$ cat src/rtl/bram_rd_sequencer.sv
// bram_rd_sequencer: read-side controller for the input/weight BRAM pair.
// It walks the output blocks of matrix C (r outer, c, k inner) and issues
// paired reads on port B of both BRAMs. Because the BRAMs have a 1-cycle
// read latency, each read's data is captured with its {last_k, flag} tag into
// a 2-entry FIFO. The FIFO drains to the systolic core over a valid/ready
// stream. done pulses for one cycle after the final beat has been accepted.
//
// Ports:
//   clk, rst_n              clock, asynchronous active-low reset
//   start                   one-cycle pulse, starts a pass from IDLE
//   in_enb/in_addrb         input BRAM port B enable/address
//   in_doutb                input BRAM read data (1-cycle latency)
//   wb_enb/wb_addrb         weight BRAM port B enable/address
//   wb_doutb                weight BRAM read data (1-cycle latency)
//   out_valid/out_ready     output stream handshake
//   out_in_data/out_w_data  paired input/weight words
//   out_last_k              beat is the last inner step of its block
//   out_flag                output-block index of the beat
//   busy, done              pass in progress / end-of-pass pulse
module bram_rd_sequencer #(
    parameter int WIDTH             = 16,
    parameter int CHUNK_SIZE        = 4,
    parameter int NUM_CORES         = 2,
    parameter int BLOCK_SIZE        = 2,
    parameter int INNER_DIMENSION   = 4,
    parameter int I_OUTER_DIMENSION = 6,
    parameter int W_OUTER_DIMENSION = 6,
    parameter int ADDR_WIDTH_I      = 14,
    parameter int ADDR_WIDTH_W      = 12,
    parameter int MAX_FLAG          = (I_OUTER_DIMENSION / BLOCK_SIZE) *
                                      (W_OUTER_DIMENSION / BLOCK_SIZE)
) (
    input  logic                                  clk,
    input  logic                                  rst_n,
    input  logic                                  start,
    output logic                                  in_enb,
    output logic [ADDR_WIDTH_I-1:0]               in_addrb,
    input  logic [WIDTH*CHUNK_SIZE*NUM_CORES-1:0] in_doutb,
    output logic                                  wb_enb,
    output logic [ADDR_WIDTH_W-1:0]               wb_addrb,
    input  logic [WIDTH*CHUNK_SIZE-1:0]           wb_doutb,
    output logic                                  out_valid,
    input  logic                                  out_ready,
    output logic [WIDTH*CHUNK_SIZE*NUM_CORES-1:0] out_in_data,
    output logic [WIDTH*CHUNK_SIZE-1:0]           out_w_data,
    output logic                                  out_last_k,
    output logic [$clog2(MAX_FLAG+1)-1:0]         out_flag,
    output logic                                  busy,
    output logic                                  done
);

    localparam int K_STEPS = INNER_DIMENSION / BLOCK_SIZE;
    localparam int ROWS    = I_OUTER_DIMENSION / BLOCK_SIZE;
    localparam int COLS    = W_OUTER_DIMENSION / BLOCK_SIZE;
    localparam int KW      = $clog2(K_STEPS > 1 ? K_STEPS : 2);
    localparam int RW      = $clog2(ROWS > 1 ? ROWS : 2);
    localparam int CW      = $clog2(COLS > 1 ? COLS : 2);
    localparam int FW      = $clog2(MAX_FLAG + 1);
    localparam int IW      = WIDTH * CHUNK_SIZE * NUM_CORES;
    localparam int WW      = WIDTH * CHUNK_SIZE;

    typedef enum logic [1:0] {S_IDLE, S_RUN, S_DRAIN, S_DONE} state_t;

    state_t          state, state_nxt;
    logic [KW-1:0]   k_cnt;
    logic [CW-1:0]   c_cnt;
    logic [RW-1:0]   r_cnt;
    logic [FW-1:0]   flag_cnt;
    logic            issue, clear, pop, push, room;
    logic            last_k, last_beat;
    logic            inflight;
    logic            tag_last;
    logic [FW-1:0]   tag_flag;
    logic [IW-1:0]   f_in   [2];
    logic [WW-1:0]   f_w    [2];
    logic            f_last [2];
    logic [FW-1:0]   f_flag [2];
    logic            wr_ptr, rd_ptr;
    logic [1:0]      count;
    logic [2:0]      occ;

    assign last_k    = (k_cnt == KW'(K_STEPS - 1));
    assign last_beat = last_k && (c_cnt == CW'(COLS - 1)) && (r_cnt == RW'(ROWS - 1));

    assign out_valid = (count != 2'd0);
    assign pop       = out_valid & out_ready;
    assign push      = inflight;
    // Entries already buffered plus the read still in the BRAM pipe, less the
    // beat leaving this cycle, must leave a free slot for the new read.
    assign occ       = 3'(count) + 3'(inflight) - 3'(pop);
    assign room      = (occ < 3'd2);

    always_ff @(posedge clk or negedge rst_n) begin
        if (!rst_n) state <= S_IDLE;
        else        state <= state_nxt;
    end

    always_comb begin
        state_nxt = state;
        issue     = 1'b0;
        clear     = 1'b0;
        busy      = 1'b0;
        done      = 1'b0;
        case (state)
            S_IDLE: begin
                if (start) begin
                    state_nxt = S_RUN;
                    clear     = 1'b1;
                end
            end
            S_RUN: begin
                busy = 1'b1;
                if (room) begin
                    issue = 1'b1;
                    if (last_beat) state_nxt = S_DRAIN;
                end
            end
            S_DRAIN: begin
                busy = 1'b1;
                if (count == 2'd0 && !inflight) state_nxt = S_DONE;
            end
            S_DONE: begin
                done      = 1'b1;
                state_nxt = S_IDLE;
            end
            default: state_nxt = S_IDLE;
        endcase
    end

    assign in_enb   = issue;
    assign wb_enb   = issue;
    assign in_addrb = issue ? ADDR_WIDTH_I'(r_cnt * K_STEPS + k_cnt) : '0;
    assign wb_addrb = issue ? ADDR_WIDTH_W'(c_cnt * K_STEPS + k_cnt) : '0;

    always_ff @(posedge clk or negedge rst_n) begin
        if (!rst_n) begin
            k_cnt    <= '0;
            c_cnt    <= '0;
            r_cnt    <= '0;
            flag_cnt <= '0;
        end else if (clear) begin
            k_cnt    <= '0;
            c_cnt    <= '0;
            r_cnt    <= '0;
            flag_cnt <= '0;
        end else if (issue) begin
            if (!last_k) begin
                k_cnt <= k_cnt + 1'b1;
            end else begin
                k_cnt    <= '0;
                flag_cnt <= flag_cnt + 1'b1;
                if (c_cnt != CW'(COLS - 1)) begin
                    c_cnt <= c_cnt + 1'b1;
                end else begin
                    c_cnt <= '0;
                    r_cnt <= (r_cnt == RW'(ROWS - 1)) ? '0 : r_cnt + 1'b1;
                end
            end
        end
    end

    // Tag travels alongside the BRAM read so it lines up with the data.
    always_ff @(posedge clk or negedge rst_n) begin
        if (!rst_n) begin
            inflight <= 1'b0;
            tag_last <= 1'b0;
            tag_flag <= '0;
        end else begin
            inflight <= issue;
            if (issue) begin
                tag_last <= last_k;
                tag_flag <= flag_cnt;
            end
        end
    end

    always_ff @(posedge clk or negedge rst_n) begin
        if (!rst_n) begin
            for (int unsigned i = 0; i < 2; i++) begin
                f_in[i]   <= '0;
                f_w[i]    <= '0;
                f_last[i] <= 1'b0;
                f_flag[i] <= '0;
            end
            wr_ptr <= 1'b0;
            rd_ptr <= 1'b0;
            count  <= 2'd0;
        end else begin
            if (push) begin
                f_in[wr_ptr]   <= in_doutb;
                f_w[wr_ptr]    <= wb_doutb;
                f_last[wr_ptr] <= tag_last;
                f_flag[wr_ptr] <= tag_flag;
                wr_ptr         <= ~wr_ptr;
            end
            if (pop) rd_ptr <= ~rd_ptr;
            case ({push, pop})
                2'b10:   count <= count + 2'd1;
                2'b01:   count <= count - 2'd1;
                default: count <= count;
            endcase
        end
    end

    assign out_in_data = f_in[rd_ptr];
    assign out_w_data  = f_w[rd_ptr];
    assign out_last_k  = f_last[rd_ptr];
    assign out_flag    = f_flag[rd_ptr];

endmodule

$ cat config.mk
export PLATFORM = asap7
export DESIGN_NAME = bram_rd_sequencer
export DESIGN_NICKNAME = d
export VERILOG_FILES = /design/src/rtl/bram_rd_sequencer.sv
export SDC_FILE = /design/constraint.sdc
export NUM_CORES = 1
export LEC_CHECK = 0
export BUFFER_PORTS_ARGS = -buffer_cell BUFx2_ASAP7_75t_R
export CORE_ASPECT_RATIO = 1.75
export CORE_MARGIN = 2.5
export CORE_UTILIZATION = 35
export CORNER = BC
export DETAILED_ROUTE_END_ITERATION = 7
export PLACE_DENSITY_LB_ADDON = 0.12
export SETUP_SLACK_MARGIN = 50.0
export SLEW_MARGIN = 10
export SYNTH_ARGS = -nofsm -noshare
export SYNTH_HDL_FRONTEND = slang
export SYNTH_SLANG_ARGS = --single-unit
$ cat constraint.sdc
# times in ps, capacitances in fF
create_clock -name clk -period 159 [get_ports clk]
set_input_delay 7.95 -clock clk [delete_from_list [all_inputs] [get_ports clk]]
set_output_delay 7.95 -clock clk [all_outputs]
set_load 10 [all_outputs]
After elaboration in Yosys (flattened, before gate mapping)
Cells that the tools add are included.

Register bits after elaboration: 415. Input port bits: 196. Output and inout bits: 228. Logic and storage cells: 119.

Add/subtract/negate cells: 10. Magnitude comparators: 4. Equal/unequal tests: 13. Multiplexer cells: 53. Bitwise logic cells: 5. Reduce and logical (&&, ||, !) cells: 15.

Operator list (count): 2-to-1 mux 128 bit (4); bitwise mux 256 bit (1); 2-to-1 mux 64 bit (4); bitwise mux 128 bit (1); demux 128 bit (select 1 bit) (1); demux 64 bit (select 1 bit) (1); 2-to-1 mux 4 bit (9); 2-to-1 mux 2 bit (13); 2-to-1 mux 1 bit (13); != test 2 bit (second input constant) (6); equality test 2 bit (second input constant) (5); adder 3 x 1 -> 4 bit (2); bitwise mux 8 bit (1); case mux 2 bit (4 select lines) (1); nonzero test 2 bit (4); adder 2 x 1 -> 2 bit (second input constant) (3); adder 4 x 1 -> 4 bit (second input constant) (1); demux 4 bit (select 1 bit) (1); equality test 2 x 1 -> 1 bit (second input constant) (2); >= comparator 2 bit (second input constant) (2); logical AND 1 bit (4); logical NOT 2 bit (2); inverter 1 -> 2 bit (2); case mux 2 bit (2 select lines) (1); 15 further kinds (16).

Longest topological paths before layout
Gate-level depths: netlist (run 1).

Depth in word-level cells: 8. Gate-level depth with buffers: 7. Gate-level depth less buffers: 4.

Least setup slack after synthesis (run 1)
No wires, ideal clock.

Path kind: reg-to-output. Start point: register count[0]. End point: output port wb_enb. Data arrival time: 211.3 ps. Data required time: 151.0 ps. Path slack: -60.2 ps. Cell stages (with the launch flop): 7. Buffers on the path: 2. Path through: DFFASRHQNx1 -> AO21x1 -> AO21x2 -> BUFx4f -> NAND2x2 -> INVx1 -> BUFx2.

Word-level cells in the longest chain between the ends: 6. Elaborated cells on any way between the ends: 7. Those cells by class: 2 x add/sub; 1 x order compare; 2 x mux; 1 x bitwise; 1 x reduce/logical.

Ends and longest elaborated chain: start: declaration (line 79) `logic [1:0] count;`; start signal: assignment (line 198) `2'b10: count <= count + 2'd1;`; start signal: assignment (line 199) `2'b01: count <= count - 2'd1;`; start signal: assignment (line 200) `default: count <= count;`; branches (longest 2 deep; another with adder 2 x 1 -> 3 bit); subtractor 3 x 1 -> 3 bit * (line 90) `assign occ = 3'(count) + 3'(inflight) - 3'(pop);`; < comparator 3 x 2 -> 1 bit * (line 91) `assign room = (occ < 3'd2);`; 2-to-1 mux 1 bit * (line 113) `if (room) begin`; 2-to-1 mux 1 bit * (line 104) `case (state)`; end: declaration (line 39) `output logic wb_enb,`.

Every way passes the cells marked *.

Worst setup path after layout (run 1)
Start point: register rd_ptr. End point: output port out_in_data[13].

Word-level cells in the longest chain between the ends: 4.

Ends and longest elaborated chain: start: declaration (line 78) `logic wr_ptr, rd_ptr;`; start signal: assignment (line 196) `if (pop) rd_ptr <= ~rd_ptr;`; inverter 1 -> 2 bit (not written as such) (line 205) `assign out_in_data = f_in[rd_ptr];`; 2-to-1 mux 128 bit (not written as such) (3 in a row) (line 205); end: declaration (line 44) `output logic [WIDTH*CHUNK_SIZE*NUM_CORES-1:0] out_in_data,`.

No other way between the ends. The select of a mux whose other input is x is not followed.

==> results of run 1 <==
-- logic make-up (layout without fill, tap and decap cells) --
group	after synthesis	in the layout
and+or+nand+nor	635	635
AOI/OAI and AO/OA	619	619
DFF	415	415
buffers and inverters	371	1853
xor gates and xnor gates	4	4
other	2	435
-- per-stage QoR --
step	util (%)	hold slack (ps)	total power, W	setup TNS, ps
5_1_grt	56.9	1.09	0.0364	-28275
2_1_floorplan	-	-8.95	0.0250	-121
3_5_place_dp	43.9	13.5	0.0284	-6220
6_report	56.9	5.79	0.0354	-23695
4_1_cts	51.0	-35.6	0.0321	-25364
3_3_place_gp	43.9	13.4	0.0283	-5486
-- sequential cells by signal (all words and copies together), names as in the netlist --
signal / count
f_w: 128
tag_last: 1
rd_ptr: 1
k_cnt: 1
r_cnt: 2
f_in: 256
f_flag: 8
flag_cnt: 4
inflight: 1
state: 2
wr_ptr: 1
c_cnt: 2
f_last: 2
tag_flag: 4
count: 2
-- critical path, delay by kind of cell, from the launching register on --
kind / cells / cell delay (ps)
AOI/OAI and AO/OA: 1 / 17
buffers and inverters: 5 / 90
DFF: 1 / 46
and+or+nand+nor: 1 / 7
-- timing repair --
action	in CTS	in global routing
endpoints found under the hold margin	812	237
setup endpoints to repair	623	709
gates cloned	0	26
gates resized for setup	144	563
setup buffers	5	30
hold buffers	641	343
pin swaps	2	38
-- per-layer routing --
metal | up-vias | part of all wire [%] | global-route usage, %
M2 | 14500 | 36 | 19.6
M5 | 0 | 2.9 | 1.81
M4 | 185 | 12 | 3.50
M6 | 0 | 0 | 0
M1 | 9811 | - | -
M3 | 1619 | 49 | 17.2
M7 | - | 0 | 0
-- final cells by class --
cell class	count	area share, %
multi-input combinational	1258	26.6
clock inverter	11	0.255
timing repair buffer	1604	30.8
tie	435	4.01
inverter	212	1.98
sequential	415	33.1
clock buffer	26	1.49
tap	282	1.73
-- power breakdown --
group	leakage, nW	total (W)	internal, W	switching [W]
clock	7.79	0.00274	0.00130	0.00144
sequential	47.7	0.00831	0.00678	0.00153
combinational	203	0.0243	0.0112	0.0132
total	259	0.0354	0.0192	0.0161
-- worst paths after layout --
| path | startpoint | end | slack (ps) | depth (start not counted) |
|---|---|---|---|---|
| setup reg to reg | inflight | f_in[148] | -30 | 7 |
| hold / removal | in_doutb[69] | f_in[197] | 6 | 7 |
| min in group asynchronous | rst_n | f_w[79] | 17 | 7 |
| hold reg to reg | tag_flag[1] | tag_flag[1] | 43 | 1 |
| setup / recovery | rd_ptr | out_in_data[13] | -96 | 7 |
| max in group asynchronous | rst_n | f_w[100] | 41 | 8 |
-- cells in the mapped netlist --
| cell type | instances |
|---|---|
| AND3x1 | 19 |
| BUFx2 | 119 |
| AND2x2 | 197 |
| OR2x2 | 1 |
| OA21x2 | 211 |
| NOR2x2 | 1 |
| OR3x1 | 5 |
| TIEHIx1 | 1 |
| BUFx12f | 12 |
| NAND2x2 | 1 |
| BUFx6f | 10 |
| NAND2x1 | 206 |
| AO21x1 | 379 |
| AOI21x1 | 15 |
| XOR2x2 | 2 |
| XNOR2x2 | 2 |
| INVx2 | 1 |
| BUFx3 | 16 |
| AO31x2 | 3 |
| BUFx4f | 2 |
| NOR2x1 | 194 |
| TIELOx1 | 1 |
| OR4x1 | 3 |
| DFFASRHQNx1 | 415 |
| INVx5 | 1 |
| OA211x2 | 1 |
| AND4x1 | 7 |
| AO21x2 | 10 |
| AND2x4 | 1 |
| INVx1 | 210 |
-- cell usage in the layout, fill, tap and decap left out, types with 15 or more instances in the layout --
cell type | Yosys | layout
OA21x2 | 211 | 211
AOI21x1 | 15 | 15
DFFASRHQNx1 | 415 | 415
AND3x1 | 19 | 16
TIEHIx1 | 1 | 415
BUFx2 | 119 | 1180
BUFx16f | 0 | 21
AND2x2 | 197 | 196
NAND2x1 | 206 | 17
TIELOx1 | 1 | 20
BUFx12f | 12 | 40
BUFx3 | 16 | 99
BUFx6f | 10 | 225
NAND2x2 | 1 | 190
AO21x1 | 379 | 379
BUFx4f | 2 | 53
NOR2x1 | 194 | 193
INVx1 | 210 | 209
==> results.sh, run 1 <==
export IMPL_slew_violations=0
export IMPL_clk_latency_ps=73
export IMPL_multiInputGateArea_um2=126
export IMPL_synthSimpleGateAreaFrac_pct=18.8
export IMPL_cp_required_ps=151
export IMPL_syn_cell_area_um2=296
export IMPL_drcViolationCount=0
export IMPL_rsz0062_at_grt="true"
export IMPL_power_leakage_nw=259
export IMPL_synth_cells=2046
export IMPL_drt_pre_antenna_iters=4
export IMPL_dieWidth_um=27
export IMPL_synth_compound_area_share_pct=19.7
export IMPL_hold_violations=0
export IMPL_worstMarginPinSlew_ps=123
export IMPL_path_common_cell="BUFx12f"
export IMPL_start_util_pct=35.5
export IMPL_portBuffers=403
export IMPL_n_antenna_cell=0
export IMPL_clk_pin_slew_ps=20
export IMPL_antenna_left=0
export IMPL_powerDensity_mw_per_mm2=74500
export IMPL_final_period_minus_worst_setup_slack_ps=255
export IMPL_wire_per_inst_um=2.23
export IMPL_ir_drop_mv=39.2
export IMPL_synth_cell_types=30
export IMPL_placedCellCount=3161
export IMPL_postSynthAreaPerCell_um2=0.145
export IMPL_wl_m4_um=1150
export IMPL_cpMaxStageDelayCell="DFFASRHQNx1"
export IMPL_critPathArrivalTime_ps=247
export IMPL_failed_checks="setup timing"
export IMPL_critPathMaxFanout=11
export IMPL_htreeDepth=1
export IMPL_root_buffer="BUFx8"
export IMPL_grt_pass1_vias=22800
export IMPL_fin_cells=4243
export IMPL_wl_m3_um=4600
export IMPL_drt_iter0_drc=340
export IMPL_nFillCells=3967
export IMPL_fmax_mhz=3920
export IMPL_yosys_area_top_type="DFFASRHQNx1"
export IMPL_core_area_um2=835
export IMPL_hold_path_class="input port to flip-flop"
export IMPL_via_per_inst=6.15
export IMPL_gp_congestion=0.555
export IMPL_yosysSeqAreaShare_pct=53.1
export IMPL_crit_chain="BUFx3, BUFx12f, BUFx12f, BUFx6f, NAND2x2, OA21x2, BUFx4f"
export IMPL_cp_start_kind="flip-flop"
export IMPL_io_pins=424
export IMPL_dpl_cell_area_um2=367
export IMPL_grt_max_degree=55
export IMPL_worst_setup_path_end_kind="output pin"
export IMPL_synth_fa_ha_area_share_pct=0
export IMPL_layout_setup_ws_ps=-96.0
export IMPL_wl_m2_um=3430
export IMPL_tritoncts="built"
export IMPL_drive_gt1_share_pct=57.2
export IMPL_drv_cap=0
export IMPL_yosys_register_bits=415
export IMPL_cp_slowest_stage_delay_ps=46
export IMPL_rows=141
export IMPL_fin_crit_sh_pct=160
export IMPL_clkSinkCount=415
export IMPL_via_count=26100
export IMPL_nets=4143
export IMPL_wirelength_um=9450
export IMPL_synth_area_top_cells="DFFASRHQNx1 (53%), AO21x1 (11%), OA21x2 (7.3%), NAND2x1 (6.1%), AND2x2 (5.8%)"
export IMPL_place_ws_ps=-20.7
export IMPL_fin_area_um2=475
export IMPL_status="finished, violations left"
export IMPL_synth_top_area_share_pct=53.1
export IMPL_die_area_mm2=0.00117
export IMPL_finalSetupViolCount=612
export IMPL_critPathKind="flip-flop to output pin"
export IMPL_ys_warn_count=1
export IMPL_regArea_um2=157
export IMPL_synth_xor_area_share_pct=0.216
export IMPL_syn_to_final_growth_pct=60.2
export IMPL_grt_use_total_pct=8.60
export IMPL_grt_pass1_wl_um=13100
export IMPL_cts_path_max_buffers=3
export IMPL_hpwl_um=6300
export IMPL_die_y_um=43.5
export IMPL_cts_inserted_buffers=21
export IMPL_finClkSkew_ps=7.68
export IMPL_synth_comb_area_leader="compound AO/OA/AOI/OAI gates"
export IMPL_gr_total_overflow=0
export IMPL_relSlewSlack_pct=61.5
Note: power is estimated with default switching activity, not from simulation.
==> inputs of run 2 (changes only) <==
--- a/config.mk
+++ b/config.mk
@@ -12,6 +12,5 @@
 export CORNER = BC
 export DETAILED_ROUTE_END_ITERATION = 7
-export PLACE_DENSITY_LB_ADDON = 0.12
-export SETUP_SLACK_MARGIN = 50.0
+export PLACE_DENSITY_LB_ADDON = 0.3
 export SLEW_MARGIN = 10
 export SYNTH_ARGS = -nofsm -noshare
==> constraint.sdc (replaced) <==
# times in ps, capacitances in fF
create_clock -name clk -period 159 [get_ports clk]
set_input_delay 15.9 -clock clk [delete_from_list [all_inputs] [get_ports clk]]
set_output_delay 15.9 -clock clk [all_outputs]
set_load 10 [all_outputs]
==> results.sh, run 2 (same netlist as run 1, synthesis figures left out) <==
export IMPL_dieWidth_um=27
export IMPL_cts_path_max_buffers=3
export IMPL_crit_chain="BUFx5, BUFx6f, NAND2x1, OA21x2, BUFx2"
export IMPL_via_per_inst=6.18
export IMPL_grt_pass1_wl_um=12700
export IMPL_grt_pass1_vias=22800
export IMPL_syn_to_final_growth_pct=46.2
export IMPL_layout_commonest_cell="BUFx2"
export IMPL_via_count=25200
export IMPL_gr_total_overflow=0
export IMPL_final_period_minus_worst_setup_slack_ps=265
export IMPL_clkSinkCount=415
export IMPL_largest_register_ff_count=256
export IMPL_p_sw_w=0.0147
export IMPL_power_leakage_nw=216
export IMPL_finClkSkew_ps=8.38
export IMPL_slew_violations=0
export IMPL_wl_m4_um=1070
export IMPL_clk_pin_slew_ps=16
export IMPL_tritoncts="built"
export IMPL_gp_congestion=0.561
export IMPL_p_int_w=0.0163
export IMPL_portBuffers=403
export IMPL_rows=141
export IMPL_finalSetupViolCount=604
export IMPL_critPathKind="flip-flop to output pin"
export IMPL_die_area_mm2=0.00117
export IMPL_worstMarginPinSlew_ps=131
export IMPL_start_util_pct=35.5
export IMPL_nets=3982
export IMPL_n_antenna_cell=0
export IMPL_layout_setup_ws_ps=-106
export IMPL_critPathMaxFanout=16
export IMPL_cp_required_ps=143
export IMPL_antenna_left=0
export IMPL_drt_iter0_drc=474
export IMPL_nFillCells=3779
export IMPL_p_seq_share_pct=25.8
export IMPL_io_pins=424
export IMPL_fmax_mhz=3780
export IMPL_hold_path_class="input port to flip-flop"
export IMPL_rsz0062_at_grt="true"
export IMPL_powerDensity_mw_per_mm2=71600
export IMPL_layout_common_cells="BUFx2 (1184), DFFASRHQNx1 (415), TIEHIx1 (415)"
export IMPL_grt_max_degree=43
export IMPL_drv_cap=0
export IMPL_fin_crit_sh_pct=167
export IMPL_place_ws_ps=-25.1
export IMPL_root_buffer="BUFx8"
export IMPL_wirelength_um=8690
export IMPL_fin_area_um2=433
export IMPL_failed_checks="setup timing"
export IMPL_relSlewSlack_pct=59.0
export IMPL_ir_drop_mv=34.2
export IMPL_worst_setup_path_end_kind="output pin"
export IMPL_wl_m2_um=2930
export IMPL_core_area_um2=835
export IMPL_critPathArrivalTime_ps=249
export IMPL_die_y_um=43.5
export IMPL_drcViolationCount=0
export IMPL_cp_start_kind="flip-flop"
export IMPL_htreeDepth=1
export IMPL_drt_pre_antenna_iters=4
export IMPL_hpwl_um=6020
export IMPL_p_comb_share_pct=65.3
export IMPL_cpMaxStageDelayCell="DFFASRHQNx1"
export IMPL_largest_register="f_in"
export IMPL_wire_per_inst_um=2.13
export IMPL_clkPwrFrac_pct=8.9
export IMPL_status="finished, violations left"
export IMPL_top_regs="f_in (256), f_w (128), f_flag (8)"
export IMPL_grt_use_total_pct=8.28
export IMPL_swShare_pct=47.4
export IMPL_clk_latency_ps=74
export IMPL_cts_inserted_buffers=21
export IMPL_wl_m3_um=4390
export IMPL_hold_violations=0
export IMPL_cp_slowest_stage_delay_ps=47
export IMPL_drive_gt1_share_pct=50.5
export IMPL_dpl_cell_area_um2=355
export IMPL_total_power_w=0.0310
## run 2: stage by stage
step           utilization [%]  TNS, ps  instances  hold slack [ps]
6_report                  51.9   -27143       4082             3.70
5_1_grt                   51.9   -32289       4082           -0.958
4_1_cts                   49.3   -29526       3828            -27.0
3_5_place_dp              42.5    -8223       3149             24.1
3_3_place_gp              42.5    -7698       3149             23.9
2_1_floorplan                -     -198       2479            -1.00
## run 2: final timing paths
kind	end	slack (ps)	cells after the start	startpoint
worst max-delay path	out_in_data[31]	-106	5	rd_ptr
worst min-delay path	rd_ptr	4	5	out_ready
worst max register to register	f_in[150]	-35	7	inflight
worst min register to register	f_flag[6]	40	1	f_flag[6]
max in group asynchronous	f_in[43]	53	6	rst_n
min in group asynchronous	f_in[140]	10	5	rst_n
## run 2: power groups by stage
stage          Sequential, W  Clock [W]  Combinational (W)
6_report             0.00801    0.00275             0.0203
5_1_grt              0.00810    0.00290             0.0210
4_1_cts              0.00801    0.00280             0.0197
3_5_place_dp         0.00811          0             0.0190
3_3_place_gp         0.00808          0             0.0189
2_1_floorplan        0.00796          0             0.0156
## run 2: what timing repair did
item | CTS | global route
setup buffers | 0 | 2
pin swaps | 0 | 2
endpoints found under the hold margin | 812 | 226
hold buffers | 640 | 246
resized for setup | 47 | 116
setup endpoints to repair | 607 | 611
cloned | 2 | 6
## run 2: cell type report
class | instances | area (um2) | area share (%)
inverters | 212 | 9.39 | 2.17
well taps | 282 | 8.22 | 1.90
clock inverters | 11 | 1.78 | 0.410
repair buffers | 1443 | 115 | 26.6
clock buffers | 26 | 7.09 | 1.64
tie cells | 435 | 19.0 | 4.39
multi-input cells | 1258 | 115 | 26.6
flip-flops and latches | 415 | 157 | 36.3
## run 2: critical path: cells and delay by family (launching register included)
family / cells / cell delay [ps]
buf+inv: 3 / 76
flops: 1 / 47
simple gates: 1 / 15
compound gates: 1 / 17
## run 2: metal layers
metal	vias up	track usage [%]	part of all wire [%]
M5	6	1.97	3.4
M6	4	0	0
M7	-	0	0
M2	13800	17.3	34
M4	225	3.51	12
M3	1687	17.5	50
M1	9489	-	-
